## src/rtl/hpdcache_rr_arbiter.sv

```systemverilog
// Round-robin arbiter with a zero-latency grant that locks onto the selected
// requester while downstream stalls, so the presented request never changes mid-handshake.
module hpdcache_rr_arbiter #(
  parameter int unsigned N = 4,
  localparam int unsigned Log2N = $clog2(N)
) (
  input  logic             clk_i,
  input  logic             rst_i,
  input  logic [N-1:0]     req_valid_i,
  output logic [N-1:0]     req_ready_o,
  output logic             arb_valid_o,
  input  logic             arb_ready_i,
  output logic [N-1:0]     arb_gnt_o,
  output logic [Log2N-1:0] arb_idx_o
);

  localparam logic [0:0] STATE_IDLE   = 1'b0;
  localparam logic [0:0] STATE_LOCKED = 1'b1;

  logic [0:0]       state_q, state_d;
  logic [Log2N-1:0] last_q, last_d;
  logic [Log2N-1:0] lock_q, lock_d;

  logic             sel_found;
  logic [Log2N-1:0] sel;
  logic [Log2N-1:0] gnt_idx;
  logic             locked;

  // Returns {found, index} of the first valid requester after 'last', wrapping.
  function automatic logic [Log2N:0] rr_pick(input logic [N-1:0]     valid,
                                             input logic [Log2N-1:0] last);
    logic [Log2N:0] res;
    int unsigned    cand;
    res = '0;
    for (int unsigned k = 1; k <= N; k++) begin
      cand = (32'(last) + k) % N;
      if (!res[Log2N] && valid[Log2N'(cand)]) begin
        res = {1'b1, Log2N'(cand)};
      end
    end
    return res;
  endfunction

  always_comb begin
    {sel_found, sel} = rr_pick(req_valid_i, last_q);
    locked  = (state_q == STATE_LOCKED);
    gnt_idx = locked ? lock_q : sel;

    // Outputs are forced quiet while reset is applied so a held grant is dropped silently.
    arb_valid_o = !rst_i && (locked || sel_found);
    arb_gnt_o   = arb_valid_o ? ({{(N-1){1'b0}}, 1'b1} << gnt_idx) : '0;
    arb_idx_o   = arb_valid_o ? gnt_idx : '0;
    req_ready_o = arb_gnt_o & {N{arb_ready_i}};
  end

  always_comb begin
    state_d = state_q;
    last_d  = last_q;
    lock_d  = lock_q;
    if (arb_valid_o) begin
      if (arb_ready_i) begin
        last_d  = gnt_idx;
        state_d = STATE_IDLE;
      end else if (!locked) begin
        lock_d  = sel;
        state_d = STATE_LOCKED;
      end
    end
  end

  always_ff @(posedge clk_i) begin
    if (rst_i) begin
      state_q <= STATE_IDLE;
      last_q  <= Log2N'(N - 1);
      lock_q  <= '0;
    end else begin
      state_q <= state_d;
      last_q  <= last_d;
      lock_q  <= lock_d;
    end
  end

`ifndef HPDCACHE_ASSERT_OFF
  gnt_onehot_a: assert property (@(posedge clk_i) disable iff (rst_i)
    $onehot0(arb_gnt_o));
  ready_onehot_a: assert property (@(posedge clk_i) disable iff (rst_i)
    $onehot0(req_ready_o));
  idx_match_a: assert property (@(posedge clk_i) disable iff (rst_i)
    (arb_gnt_o == '0) ? (arb_idx_o == '0) : arb_gnt_o[arb_idx_o]);
  // A requester holding a locked grant must keep its request up until accepted.
  locked_req_held_a: assert property (@(posedge clk_i) disable iff (rst_i)
    (state_q == STATE_LOCKED) |-> req_valid_i[lock_q]);
`endif

endmodule

```

## config.mk

```make
export PLATFORM = asap7
export DESIGN_NAME = hpdcache_rr_arbiter
export DESIGN_NICKNAME = d
export VERILOG_FILES = /design/src/rtl/hpdcache_rr_arbiter.sv
export SDC_FILE = /design/constraint.sdc
export NUM_CORES = 1
export LEC_CHECK = 0
export BUFFER_PORTS_ARGS = -buffer_cell BUFx4_ASAP7_75t_R
export CORE_MARGIN = 2.5
export CORE_UTILIZATION = 56
export CORNER = TC
export DETAILED_ROUTE_END_ITERATION = 16
export PLACE_DENSITY = 0.93
export SKIP_CTS_REPAIR_TIMING = 1
export SLEW_MARGIN = 20
export SYNTH_ARGS = -nofsm -noshare
export SYNTH_HDL_FRONTEND = slang
export SYNTH_SLANG_ARGS = --single-unit
export TNS_END_PERCENT = 5
```

## constraint.sdc

```tcl
# times in ps, capacitances in fF
create_clock -name clk_i -period 740 [get_ports clk_i]
set_clock_uncertainty 5 [all_clocks]
set_input_delay 74 -clock clk_i [delete_from_list [all_inputs] [get_ports clk_i]]
set_output_delay 74 -clock clk_i [all_outputs]
set_load 1 [all_outputs]
```

==> results of run 1 <==
metal layers:
layer  share of wire, %  track usage [%]  up-vias
M1                    -                -      326
M2                   40             6.61      415
M3                   44             5.65       51
M4                   10             1.39       14
M5                  6.2             1.77        0
M6                    0                0        0
M7                    0                0        -
registers in the layout, summed over array words and instances (netlist names):
| register | cells |
|---|---|
| last_q | 2 |
| lock_q | 2 |
| locked | 1 |
cells by family after synthesis:
family | after synthesis | share of synthesized area (%)
and+or+nand+nor | 28 | 30.5
buffers and inverters | 15 | 12.3
DFF | 5 | 16.1
AOI/OAI and AO/OA | 32 | 41.1
path summary, 6_finish.rpt:
check | from | end | slack, ps | cells after the start
setup reg to reg | last_q[0] | lock_q[1] | 470 | 5
setup / recovery | last_q[1] | req_ready_o[1] | 345 | 6
hold / removal | rst_i | lock_q[0] | 66 | 3
hold reg to reg | lock_q[0] | lock_q[0] | 67 | 2
critical path: cells and delay by family, from the launching register on:
family,cells,cell delay [ps]
buf+inv,2,49
compound gates,3,107
simple gates,1,36
flops,1,87
cell usage in the layout (no fill, tap or decap):
cell type / n
AND4x1_ASAP7_75t_R: 5
OR3x1_ASAP7_75t_R: 3
DFFHQNx1_ASAP7_75t_R: 5
AND3x1_ASAP7_75t_R: 3
NAND2x1_ASAP7_75t_R: 3
INVx1_ASAP7_75t_R: 8
OA21x2_ASAP7_75t_R: 10
AO21x1_ASAP7_75t_R: 5
OR4x2_ASAP7_75t_R: 1
OA211x2_ASAP7_75t_R: 4
OAI21x1_ASAP7_75t_R: 7
AO211x2_ASAP7_75t_R: 1
AND2x4_ASAP7_75t_R: 1
BUFx4_ASAP7_75t_R: 17
AOI211x1_ASAP7_75t_R: 1
NAND2x2_ASAP7_75t_R: 1
BUFx2_ASAP7_75t_R: 4
AND2x2_ASAP7_75t_R: 3
NOR2x1_ASAP7_75t_R: 1
AOI21x1_ASAP7_75t_R: 2
INVx2_ASAP7_75t_R: 3
OR3x2_ASAP7_75t_R: 1
AO32x1_ASAP7_75t_R: 1
AND3x2_ASAP7_75t_R: 2
OR4x1_ASAP7_75t_R: 3
OR2x2_ASAP7_75t_R: 1
OA31x2_ASAP7_75t_R: 1
report_power, final:
part | internal, mW | total, mW | switching (mW)
registers | 0.00904 | 0.0106 | 0.00154
logic | 0.00838 | 0.0158 | 0.00741
clock network | 0.00540 | 0.00888 | 0.00347
total | 0.0228 | 0.0352 | 0.0124
metrics by stage:
stage | instance area (sq um) | hold slack (ps) | instances
2_1_floorplan | 9.04 | 62.9 | 80
3_3_place_gp | 11.0 | 66.3 | 121
3_5_place_dp | 11.0 | 66.1 | 121
4_1_cts | 11.3 | 66.2 | 125
5_1_grt | 11.3 | 65.3 | 125
6_report | 11.3 | 66.5 | 125
cell type report:
class	instances	share of cell area, %
clock buffers	4	2.58
inverters	11	4.65
multi-input cells	60	57.3
flip-flops and latches	5	12.9
well taps	28	7.23
repair buffers	17	15.4
==> impl_results.rst, run 1 <==
.. list-table::
   :header-rows: 1

   * - Metric
     - Value
   * - Number of buffers added on ports
     - 17
   * - M4 WL
     - between 20 and 25 microns
   * - Clock Tree Root
     - BUFx2_ASAP7_75t_R
   * - Crit path capture type
     - primary output
   * - Standard cell core area
     - between 10 and 15 sq um
   * - Drt total wl
     - approximately 210 microns
   * - Pwr Total
     - 0.0352 mW
   * - Synthesized instance count
     - 80
   * - Mean Syn Cell Area
     - 0.113 sq um
   * - Cell with the biggest individual delay on the critical path
     - DFFHQNx1_ASAP7_75t_R
   * - Number of CTS-inserted buffers
     - 3
   * - Highest ir drop seen on vdd
     - 615 uV
   * - Clock latency on the worst-skew pair
     - 37 ps
   * - Die extent in y
     - roughly 9 microns
   * - Outcome
     - finished clean
   * - Total inserted antenna cells
     - 0
   * - Area fraction of the dominant cell type after synthesis
     - 16.1%
   * - TritonCTS sink count
     - 5
   * - Final design utilization
     - 75.8%
   * - Max-slew headroom
     - 72.8%
   * - Synthesized net count
     - 87
   * - Area grow syn2layout
     - 25.0%
   * - Final setup violation count
     - 0
   * - Synth async-reset ratio
     - 0%
   * - Post-Synthesis Cell Area
     - about 9.0 sq um
   * - Fmax
     - 2530 MHz
   * - # rows
     - 14
   * - Number of global-route vias before repair
     - 693
   * - Antenna-violating nets left
     - 0
   * - Area of the multi-input gates
     - 6.47 sq um
   * - Series of cell instances along the critical path
     - INVx2, OA211x2, OA21x2, OR3x1, OA211x2, BUFx4
   * - Post-detailed-route wirelength per cell
     - 1.68 microns
   * - Biggest cell delay along the critical path
     - 87 ps
   * - Cell type with the largest total area after synthesis
     - DFFHQNx1_ASAP7_75t_R
   * - TritonCTS clock tree
     - done
   * - Fraction of final layout cells sized beyond drive strength 1
     - 51.5%
   * - Via total after detailed routing
     - roughly 800
   * - Routed length on M2
     - 83 microns
   * - Max Fanout on Critical Path
     - 9
   * - Net count reported at finish
     - approximately 110
   * - Number of filler instances in the final layout
     - 95
   * - LEAKAGE
     - 10.2 nW
   * - Max-cap violation count
     - 0
   * - Router iterations before antenna repair
     - 2
   * - Worst min path class
     - primary input to register
   * - Number of design rule violations left after detail routing
     - 0
   * - Aggregate global-route resource usage
     - 3.15%
   * - Final TNS setup
     - 0 ps
   * - Post-DP HPWL
     - ~180 microns
   * - Most frequently used cell type in the post-synthesis netlist
     - OA21x2_ASAP7_75t_R
   * - Starting density of the core
     - between 60 and 70%
   * - Pre-CTS worst setup slack
     - 376 ps
   * - Most used flip-flop cell after synthesis
     - DFFHQNx1_ASAP7_75t_R
   * - Yosys warning total
     - 1
   * - Crit path required time
     - 661 ps
   * - Most used cell, CP
     - OA211x2_ASAP7_75t_R
   * - Htree depth
     - 1
   * - Most numerous cell types in the synthesized netlist
     - OA21x2_ASAP7_75t_R, INVx1_ASAP7_75t_R, OAI21x1_ASAP7_75t_R
   * - Clock Path Buffers
     - 2
   * - First-pass GRT wire length
     - 318 microns
   * - Pins Over Slew Limit
     - 0
   * - GR Overflow Total
     - 0
   * - Setup WS post-layout
     - 345 ps
   * - Min cycle time layout
     - slightly below 400 ps
   * - Register bit total from synthesis
     - 5
   * - Unrepaired setup endpoints after global routing
     - false
   * - Dominant cells by area after synthesis
     - DFFHQNx1_ASAP7_75t_R, OA21x2_ASAP7_75t_R, OAI21x1_ASAP7_75t_R
   * - DIE WIDTH
     - between 9 and 10 microns
   * - Starting DRT DRC Count
     - 48
   * - Area taken by flip-flops and latches
     - between 1 and 1.5 sq um
   * - Critical Path AT
     - 316 ps
   * - Ratio of final minimum period to clock period
     - 53.4%
   * - Worst Setup Start Kind
     - register
   * - Number of top-level design ports
     - 18
   * - Clock slew at reported path FFs
     - 13 ps
   * - Share of synthesized area occupied by flip-flops and latches
     - 16.1%
   * - Number of library cell types mapped by synthesis
     - 26
   * - Pin count of the biggest net entering global routing
     - 10
   * - Via density
     - about 6.4
   * - Final count of hold timing violations
     - 0
   * - Worst slew pin tran
     - 87.1 ps
   * - Area of the die
     - 81.3 sq um
   * - Gpl congestion
     - between 0.4 and 0.5
   * - Total M3 wirelength after detailed routing
     - 92 microns
   * - Kind of critical path
     - register to primary output
   * - Pwr/cell area
     - about 3100 mW/mm^2
No activity file was read; power rests on OpenSTA's default activity.
==> run 2, diff against run 1 <==
- ABC_AREA: default -> 1
- CORE_UTILIZATION: 56 -> 53
- PLACE_DENSITY: 0.93 -> 0.89
- clock period: 740 -> 383 ps (I/O delays scaled with it)
==> run 2 against run 1 <==
Die area grew 5.0%; highest routed layer unchanged; utilization grew 12 points; count of clock-buffer cells in the layout is the same; sequential share of layout area shrank 2.4 points; combinational power grew to 5.3 times the previous value; critical path depth grew 4; area after synthesis grew 5.5%; non-clock buffer count grew 13.
==> impl_results.rst, run 2 <==
.. list-table::
   :header-rows: 1

   * - Metric
     - Value
   * - Pin count of the biggest net entering global routing
     - 14 (+4)
   * - Number of filler instances in the final layout
     - 64 (-33%)
   * - Area of the die
     - 85.4 sq um (+5.0%)
   * - Number of CTS-inserted buffers
     - 3 (unchanged)
   * - Most Crowded Layer GR
     - M3
   * - Final count of hold timing violations
     - 0 (unchanged)
   * - Worst min path class
     - primary input to register
   * - Most used cells in the layout excluding fill and tap cells
     - NOR2x1_ASAP7_75t_R, NAND2x1_ASAP7_75t_R, BUFx4_ASAP7_75t_R, OAI21x1_ASAP7_75t_R, BUFx3_ASAP7_75t_R
   * - Leading cell type in the layout, fill and taps excluded
     - NOR2x1_ASAP7_75t_R
   * - Register bit total from synthesis
     - 5 (unchanged)
   * - Crit path capture type
     - primary output
   * - Standard cell core area
     - 15.7 sq um (+5.5%)
   * - Router iterations before antenna repair
     - 2 (unchanged)
   * - Synthesized instance count
     - 90 (+13%)
   * - Area grow syn2layout
     - 45.0%
   * - Most numerous cell types in the synthesized netlist
     - NAND2x1_ASAP7_75t_R, NOR2x1_ASAP7_75t_R, INVx1_ASAP7_75t_R, OAI21x1_ASAP7_75t_R
   * - Pins Over Slew Limit
     - 0 (unchanged)
   * - Final design utilization
     - 87.9% (+12 points)
   * - Most frequently used cell type in the post-synthesis netlist
     - NAND2x1_ASAP7_75t_R
   * - Starting density of the core
     - 60.7% (about the same)
   * - Gpl congestion
     - 0.492 (+0.33%)
   * - Kind of critical path
     - register to primary output
   * - Die extent in y
     - 9.24 microns (+2.5%)
   * - Global routing M3 resource utilization
     - 5.52% (-0.13 points)
   * - Htree depth
     - 1 (unchanged)
   * - Number of buffers added on ports
     - 17 (unchanged)
   * - Aggregate global-route resource usage
     - 2.92% (-0.23 points)
   * - Min cycle time layout
     - 379 ps
   * - Max Fanout on Critical Path
     - 6 (-3)
   * - Post-detailed-route wirelength per cell
     - 1.65 microns (-1.6%)
   * - Mean Syn Cell Area
     - 0.106 sq um (-6.2%)
   * - Max-cap violation count
     - 0 (unchanged)
   * - Total inserted antenna cells
     - 0 (unchanged)
   * - Net switching fraction of the power
     - 45.1% (+9.8 points)
   * - Crit path required time
     - 340 ps (-321 ps)
   * - Antenna-violating nets left
     - 0 (unchanged)
   * - Number of top-level design ports
     - 18 (unchanged)
   * - # rows
     - 14 (unchanged)
   * - Clock latency on the worst-skew pair
     - 37 ps (about the same)
   * - Internal Pwr Total
     - 0.0668 mW (+190%)
   * - M2 Resource Use GR
     - 4.53% (-2.1 points)
   * - Worst Setup Start Kind
     - register
   * - Max-slew headroom
     - 79.5% (+6.7 points)
   * - Area of the multi-input gates
     - 7.30 sq um (+13%)
   * - Post-DP HPWL
     - 171 microns (-2.3%)
   * - Clock Path Buffers
     - 2 (unchanged)
   * - DIE WIDTH
     - 9.24 microns (+2.5%)
   * - Pre-CTS worst setup slack
     - 2.11 ps (-374 ps)
   * - GR Overflow Total
     - 0 (unchanged)
   * - Area fraction of the dominant cell type after synthesis
     - 17.4% (+1.3 points)
   * - Number of global-route vias before repair
     - 737 (+6.3%)
   * - Synthesized net count
     - 97 (+11%)
   * - Pwr/cell area
     - 8800 mW/mm^2 (+180%)
   * - Clk pwr share
     - 14.1% (-11 points)
   * - Area taken by flip-flops and latches
     - 1.46 sq um (unchanged)
   * - Dominant cells by area after synthesis
     - NAND2x1_ASAP7_75t_R, DFFHQNx1_ASAP7_75t_R, NOR2x1_ASAP7_75t_R
   * - Yosys warning total
     - 1 (unchanged)
   * - Final TNS setup
     - 0 ps (unchanged)
   * - Number of design rule violations left after detail routing
     - 0 (unchanged)
   * - Switching power
     - 0.0548 mW (+340%)
   * - Clock slew at reported path FFs
     - 13 ps (about the same)
   * - First-pass GRT wire length
     - 317 microns (-0.31%)
   * - TritonCTS sink count
     - 5 (unchanged)
   * - Number of library cell types mapped by synthesis
     - 20 (-23%)
   * - Via total after detailed routing
     - 832 (+3.2%)
   * - Final setup violation count
     - 0 (unchanged)
   * - Synth async-reset ratio
     - 0% (unchanged)
   * - Ratio of final minimum period to clock period
     - 99.0%
   * - Comb power frac
     - 68.8% (+24 points)
   * - Pwr Total
     - 0.122 mW (+250%)
   * - Worst slew pin tran
     - 65.6 ps (-21.5 ps)
   * - Starting DRT DRC Count
     - 8 (-83%)
   * - Post-Synthesis Cell Area
     - 9.54 sq um (+5.5%)
   * - Setup WS post-layout
     - 3.70 ps (-341 ps)
   * - Drt total wl
     - 248 microns (+18%)
   * - Part of the power in registers
     - 17.1% (-13 points)
   * - TritonCTS clock tree
     - done
   * - Worst hold margin
     - 22.0 ps (-44.5 ps)
   * - Clock Tree Root
     - BUFx2_ASAP7_75t_R
   * - Fraction of final layout cells sized beyond drive strength 1
     - 44.3% (-7.3 points)
   * - Share of synthesized area occupied by flip-flops and latches
     - 15.3% (-0.84 points)
   * - Highest ir drop seen on vdd
     - 2440 uV (+300%)
   * - LEAKAGE
     - 12.0 nW (+18%)
   * - M4 usage
     - 2.75% (+1.4 points)
   * - Critical Path AT
     - 336 ps (+20 ps)
   * - Net count reported at finish
     - 130 (+24%)
   * - Most used flip-flop cell after synthesis
     - DFFHQNx1_ASAP7_75t_R
   * - Outcome
     - finished clean
   * - Unrepaired setup endpoints after global routing
     - true
   * - Via density
     - 5.55 (-14%)
   * - Cell type with the largest total area after synthesis
     - NAND2x1_ASAP7_75t_R
   * - Fmax
     - 2640 MHz
run 2: changes by cell type after synthesis, sizes merged, moves of 4 or more:
cell	previous run	this run
NAND2	4	20
INV	11	15
OA211	4	0
OA21	10	0
AND4	5	0
OR4	4	0
NOR2	1	19
run 2: final timing paths:
| kind | from | endpoint | slack, ps | cells after the start |
|---|---|---|---|---|
| worst max-delay path | last_q[0] | req_ready_o[3] | 4 | 10 |
| worst min-delay path | arb_ready_i | locked | 22 | 2 |
| worst max register to register | last_q[0] | last_q[1] | 72 | 11 |
| worst min register to register | lock_q[0] | lock_q[0] | 64 | 2 |
run 2: power by group through the flow:
stage / Sequential (mW) / Clock [mW] / Combinational (mW)
2_1_floorplan: 0.0211 / 0 / 0.0503
3_3_place_gp: 0.0207 / 0 / 0.0631
3_5_place_dp: 0.0209 / 0 / 0.0643
4_1_cts: 0.0205 / 0.0172 / 0.0644
5_1_grt: 0.0209 / 0.0180 / 0.0877
6_report: 0.0208 / 0.0171 / 0.0837
run 2: per-stage QoR:
stage               instances  cell area [sq um]
global placement          135               11.9
detailed placement        135               11.9
finish                    150               13.8
CTS                       139               12.2
floorplan                  90               9.54
global route              150               13.8
run 2: layout make-up:
class,count,area share (%)
Tap cell,28,5.91
Sequential cell,5,10.5
Inverter,15,5.59
Timing Repair Buffer,30,23.0
Multi-Input combinational cell,68,52.8
Clock buffer,4,2.11
run 2: routing by layer:
metal | vias to the layer above | routed length [microns]
M4 | 19 | 32
M3 | 49 | 129
M6 | 0 | 0
M7 | - | 0
M1 | 341 | -
M5 | 0 | 17
M2 | 423 | 70
run 2: cell families (layout without fill, tap and decap cells):
logic type	Yosys count	in the layout	share of synthesized area, %
simple gates	50	50	51.4
compound gates	17	17	20.5
buf+inv	17	49	11.2
flops	5	5	15.3
xor+xnor	1	1	1.68
run 2: critical path, stage by stage, from the launching register on:
cell and delay, ps:
DFFHQNx1_ASAP7_75t_R 58, BUFx6f_ASAP7_75t_R 28, BUFx6f_ASAP7_75t_R 20, OAI21x1_ASAP7_75t_R 25, NOR2x2_ASAP7_75t_R 24, NAND3x1_ASAP7_75t_R 26, NAND2x1_ASAP7_75t_R 13, OAI21x1_ASAP7_75t_R 31
OR2x2_ASAP7_75t_R 37, NOR2x1_ASAP7_75t_R 15, BUFx4f_ASAP7_75t_R 19
==> run 3, diff against run 2 <==
- BUFFER_PORTS_ARGS: -buffer_cell BUFx4_ASAP7_75t_R -> default
- CORE_AREA: default -> 2.5 2.5 6.6 6.8
- CORE_MARGIN: 2.5 -> default
- CORE_UTILIZATION: 53 -> default
- DIE_AREA: default -> 0 0 9.1 9.3
- DONT_BUFFER_PORTS: default -> 1
- PLACE_DENSITY: 0.89 -> 0.85
==> run 3 against run 2 <==
Setup slack worse by 0.13 ps; final cell count is 6.0% lower; clock power is essentially flat; first-iteration DRC count shrank 38%; sequential share of layout area is 1.5 points higher; global-route usage about the same; count of clock-buffer cells in the layout stayed put; critical endpoint is now req_ready_o[1]; power down 10%; largest cell class unchanged; critical path depth unchanged; flip-flop and latch count unchanged.
==> impl_results.rst, run 3 (synthesized netlist as in run 2, its figures left out) <==
.. list-table::
   :header-rows: 1

   * - Metric
     - Value
   * - Area grow syn2layout
     - 28.4%
   * - Starting density of the core
     - 58.1% (-2.5 points)
   * - Crit path required time
     - 340 ps (about the same)
   * - Fraction of final layout cells sized beyond drive strength 1
     - 35.1% (-9.1 points)
   * - Crit path capture type
     - primary output
   * - Net switching fraction of the power
     - 45.6% (+0.49 points)
   * - Pwr Total
     - 0.110 mW (-10%)
   * - Gpl congestion
     - 0.501 (+1.9%)
   * - Biggest cell delay along the critical path
     - 72 ps (+13 ps)
   * - Fmax
     - 2640 MHz (about the same)
   * - Internal Pwr Total
     - 0.0596 mW (-11%)
   * - DIE WIDTH
     - 9.10 microns (-1.5%)
   * - Unrepaired setup endpoints after global routing
     - true
   * - Number of design rule violations left after detail routing
     - 0 (unchanged)
   * - Starting DRT DRC Count
     - 5 (-3)
   * - Min cycle time layout
     - 379 ps (+0.131 ps)
   * - GR Overflow Total
     - 0 (unchanged)
   * - Final design utilization
     - 74.7% (-13 points)
   * - Net count reported at finish
     - 119 (-8.5%)
   * - Clock slew at reported path FFs
     - 12 ps (about the same)
   * - Htree depth
     - 1 (unchanged)
   * - Worst hold margin
     - 7.97 ps (-14.1 ps)
   * - Number of CTS-inserted buffers
     - 3 (unchanged)
   * - Total inserted antenna cells
     - 0 (unchanged)
   * - Ratio of final minimum period to clock period
     - 99.1% (about the same)
   * - Most used cell, CP
     - OAI21x1_ASAP7_75t_R
   * - Final Instance Count excl. Fillers
     - 141 (-6.0%)
   * - Series of cell instances along the critical path
     - BUFx6f, NAND2x2, OAI21x1, NAND2x1, NAND2x1, OAI21x1, NOR2x1, OAI21x1, BUFx3, AND3x1
   * - Standard cell core area
     - 16.4 sq um (+4.4%)
   * - Kind of cell with the highest combined delay on the critical path
     - simple AND/OR/NAND/NOR gates
   * - Clock Path Buffers
     - 2 (unchanged)
   * - Leading cell type in the layout, fill and taps excluded
     - NAND2x1_ASAP7_75t_R
   * - Max-slew headroom
     - 79.7% (+0.17 points)
   * - Number of top-level design ports
     - 18 (unchanged)
   * - Aggregate global-route resource usage
     - 2.95% (+0.035 points)
   * - Standard cell area after detailed placement
     - 10.3 sq um (-14%)
   * - # placed instances
     - 120 (-11%)
   * - Pins Over Slew Limit
     - 0 (unchanged)
   * - Post-DP HPWL
     - 153 microns (-10%)
   * - Final count of hold timing violations
     - 0 (unchanged)
   * - Router iterations before antenna repair
     - 2 (unchanged)
   * - Die extent in y
     - 9.30 microns (+0.64%)
   * - Final setup violation count
     - 0 (unchanged)
   * - Clock Tree Root
     - BUFx2_ASAP7_75t_R
   * - Number of global-route vias before repair
     - 680 (-7.7%)
   * - Via total after detailed routing
     - 768 (-7.7%)
   * - Pin count of the biggest net entering global routing
     - 10 (-4)
   * - Kind of critical path
     - register to primary output
   * - Max Fanout on Critical Path
     - 5 (-1)
   * - Critical Path AT
     - 336 ps (about the same)
   * - Part of the power in registers
     - 19.6% (+2.5 points)
   * - Area of the die
     - 84.6 sq um (-0.90%)
   * - Drt total wl
     - 229 microns (-7.7%)
   * - Final TNS setup
     - 0 ps (unchanged)
   * - Highest ir drop seen on vdd
     - 2010 uV (-18%)
   * - Switching power
     - 0.0499 mW (-9.0%)
   * - Crit path buf inv count
     - 2 (-1)
   * - Worst Setup Start Kind
     - register
   * - Antenna-violating nets left
     - 0 (unchanged)
   * - Clock latency on the worst-skew pair
     - 36 ps (about the same)
   * - Outcome
     - finished clean
   * - Pre-CTS worst setup slack
     - 27.9 ps (+25.8 ps)
   * - Pwr/cell area
     - 8940 mW/mm^2 (+1.6%)
   * - Worst slew pin tran
     - 65.1 ps (-0.544 ps)
   * - Post-detailed-route wirelength per cell
     - 1.62 microns (-1.8%)
   * - Most used cells in the layout excluding fill and tap cells
     - NAND2x1_ASAP7_75t_R, NOR2x1_ASAP7_75t_R, BUFx3_ASAP7_75t_R, INVx1_ASAP7_75t_R, OAI21x1_ASAP7_75t_R
   * - TritonCTS sink count
     - 5 (unchanged)
   * - Final non-filler cell area
     - 12.2 sq um (-11%)
   * - # rows
     - 15 (+1)
   * - First-pass GRT wire length
     - 312 microns (-1.6%)
   * - Comb power frac
     - 65.0% (-3.8 points)
   * - TritonCTS clock tree
     - done
   * - Worst min path class
     - primary input to register
   * - Setup WS post-layout
     - 3.57 ps (-0.131 ps)
   * - Max-cap violation count
     - 0 (unchanged)
   * - Number of buffers added on ports
     - 0 (-17)
   * - Clk pwr share
     - 15.5% (+1.4 points)
   * - Cell with the biggest individual delay on the critical path
     - DFFHQNx2_ASAP7_75t_R
   * - Via density
     - 5.45 (-1.8%)
   * - LEAKAGE
     - 9.33 nW (-23%)
run 3: cell count changes in the layout (fill, tap and decap cells not counted), moves of 2 or more:
cell                 before  now
BUFx2_ASAP7_75t_R         4    6
BUFx3_ASAP7_75t_R        10   14
BUFx4_ASAP7_75t_R        12    0
BUFx4f_ASAP7_75t_R        3    0
BUFx6f_ASAP7_75t_R        5    3
INVx3_ASAP7_75t_R         2    0
NAND2x1_ASAP7_75t_R      14   18
NAND2x2_ASAP7_75t_R       6    2
run 3: path summary, 6_finish.rpt:
kind,startpoint,end,slack (ps),cells past startpoint
max,last_q[0],req_ready_o[1],4,10
min,rst_i,lock_q[0],8,2
max reg2reg,last_q[0],lock_q[0],58,12
min reg2reg,lock_q[1],lock_q[1],65,3
run 3: cell type report:
| type | count | area (sq um) |
|---|---|---|
| Timing Repair Buffer | 19 | 1.81 |
| Inverter | 15 | 0.729 |
| Tap cell | 30 | 0.875 |
| Clock buffer | 4 | 0.292 |
| Sequential cell | 5 | 1.47 |
| Multi-Input combinational cell | 68 | 7.07 |
| Fill cell | 76 | 4.16 |
run 3: per-layer routing:
| metal | track usage, % | vias to the layer above | wire length [microns] |
|---|---|---|---|
| M5 | 1.63 | 0 | 16 |
| M2 | 4.68 | 390 | 64 |
| M4 | 3.52 | 10 | 37 |
| M7 | 0 | - | 0 |
| M3 | 5.01 | 49 | 110 |
| M6 | 0 | 0 | 0 |
| M1 | - | 319 | - |
run 3: power by group through the flow:
stage          combinational [mW]  sequential [mW]  clock [mW]
4_1_cts                    0.0539           0.0212      0.0170
3_5_place_dp               0.0538           0.0216           0
6_report                   0.0712           0.0214      0.0169
3_3_place_gp               0.0529           0.0216           0
5_1_grt                    0.0747           0.0215      0.0177
2_1_floorplan              0.0503           0.0211           0
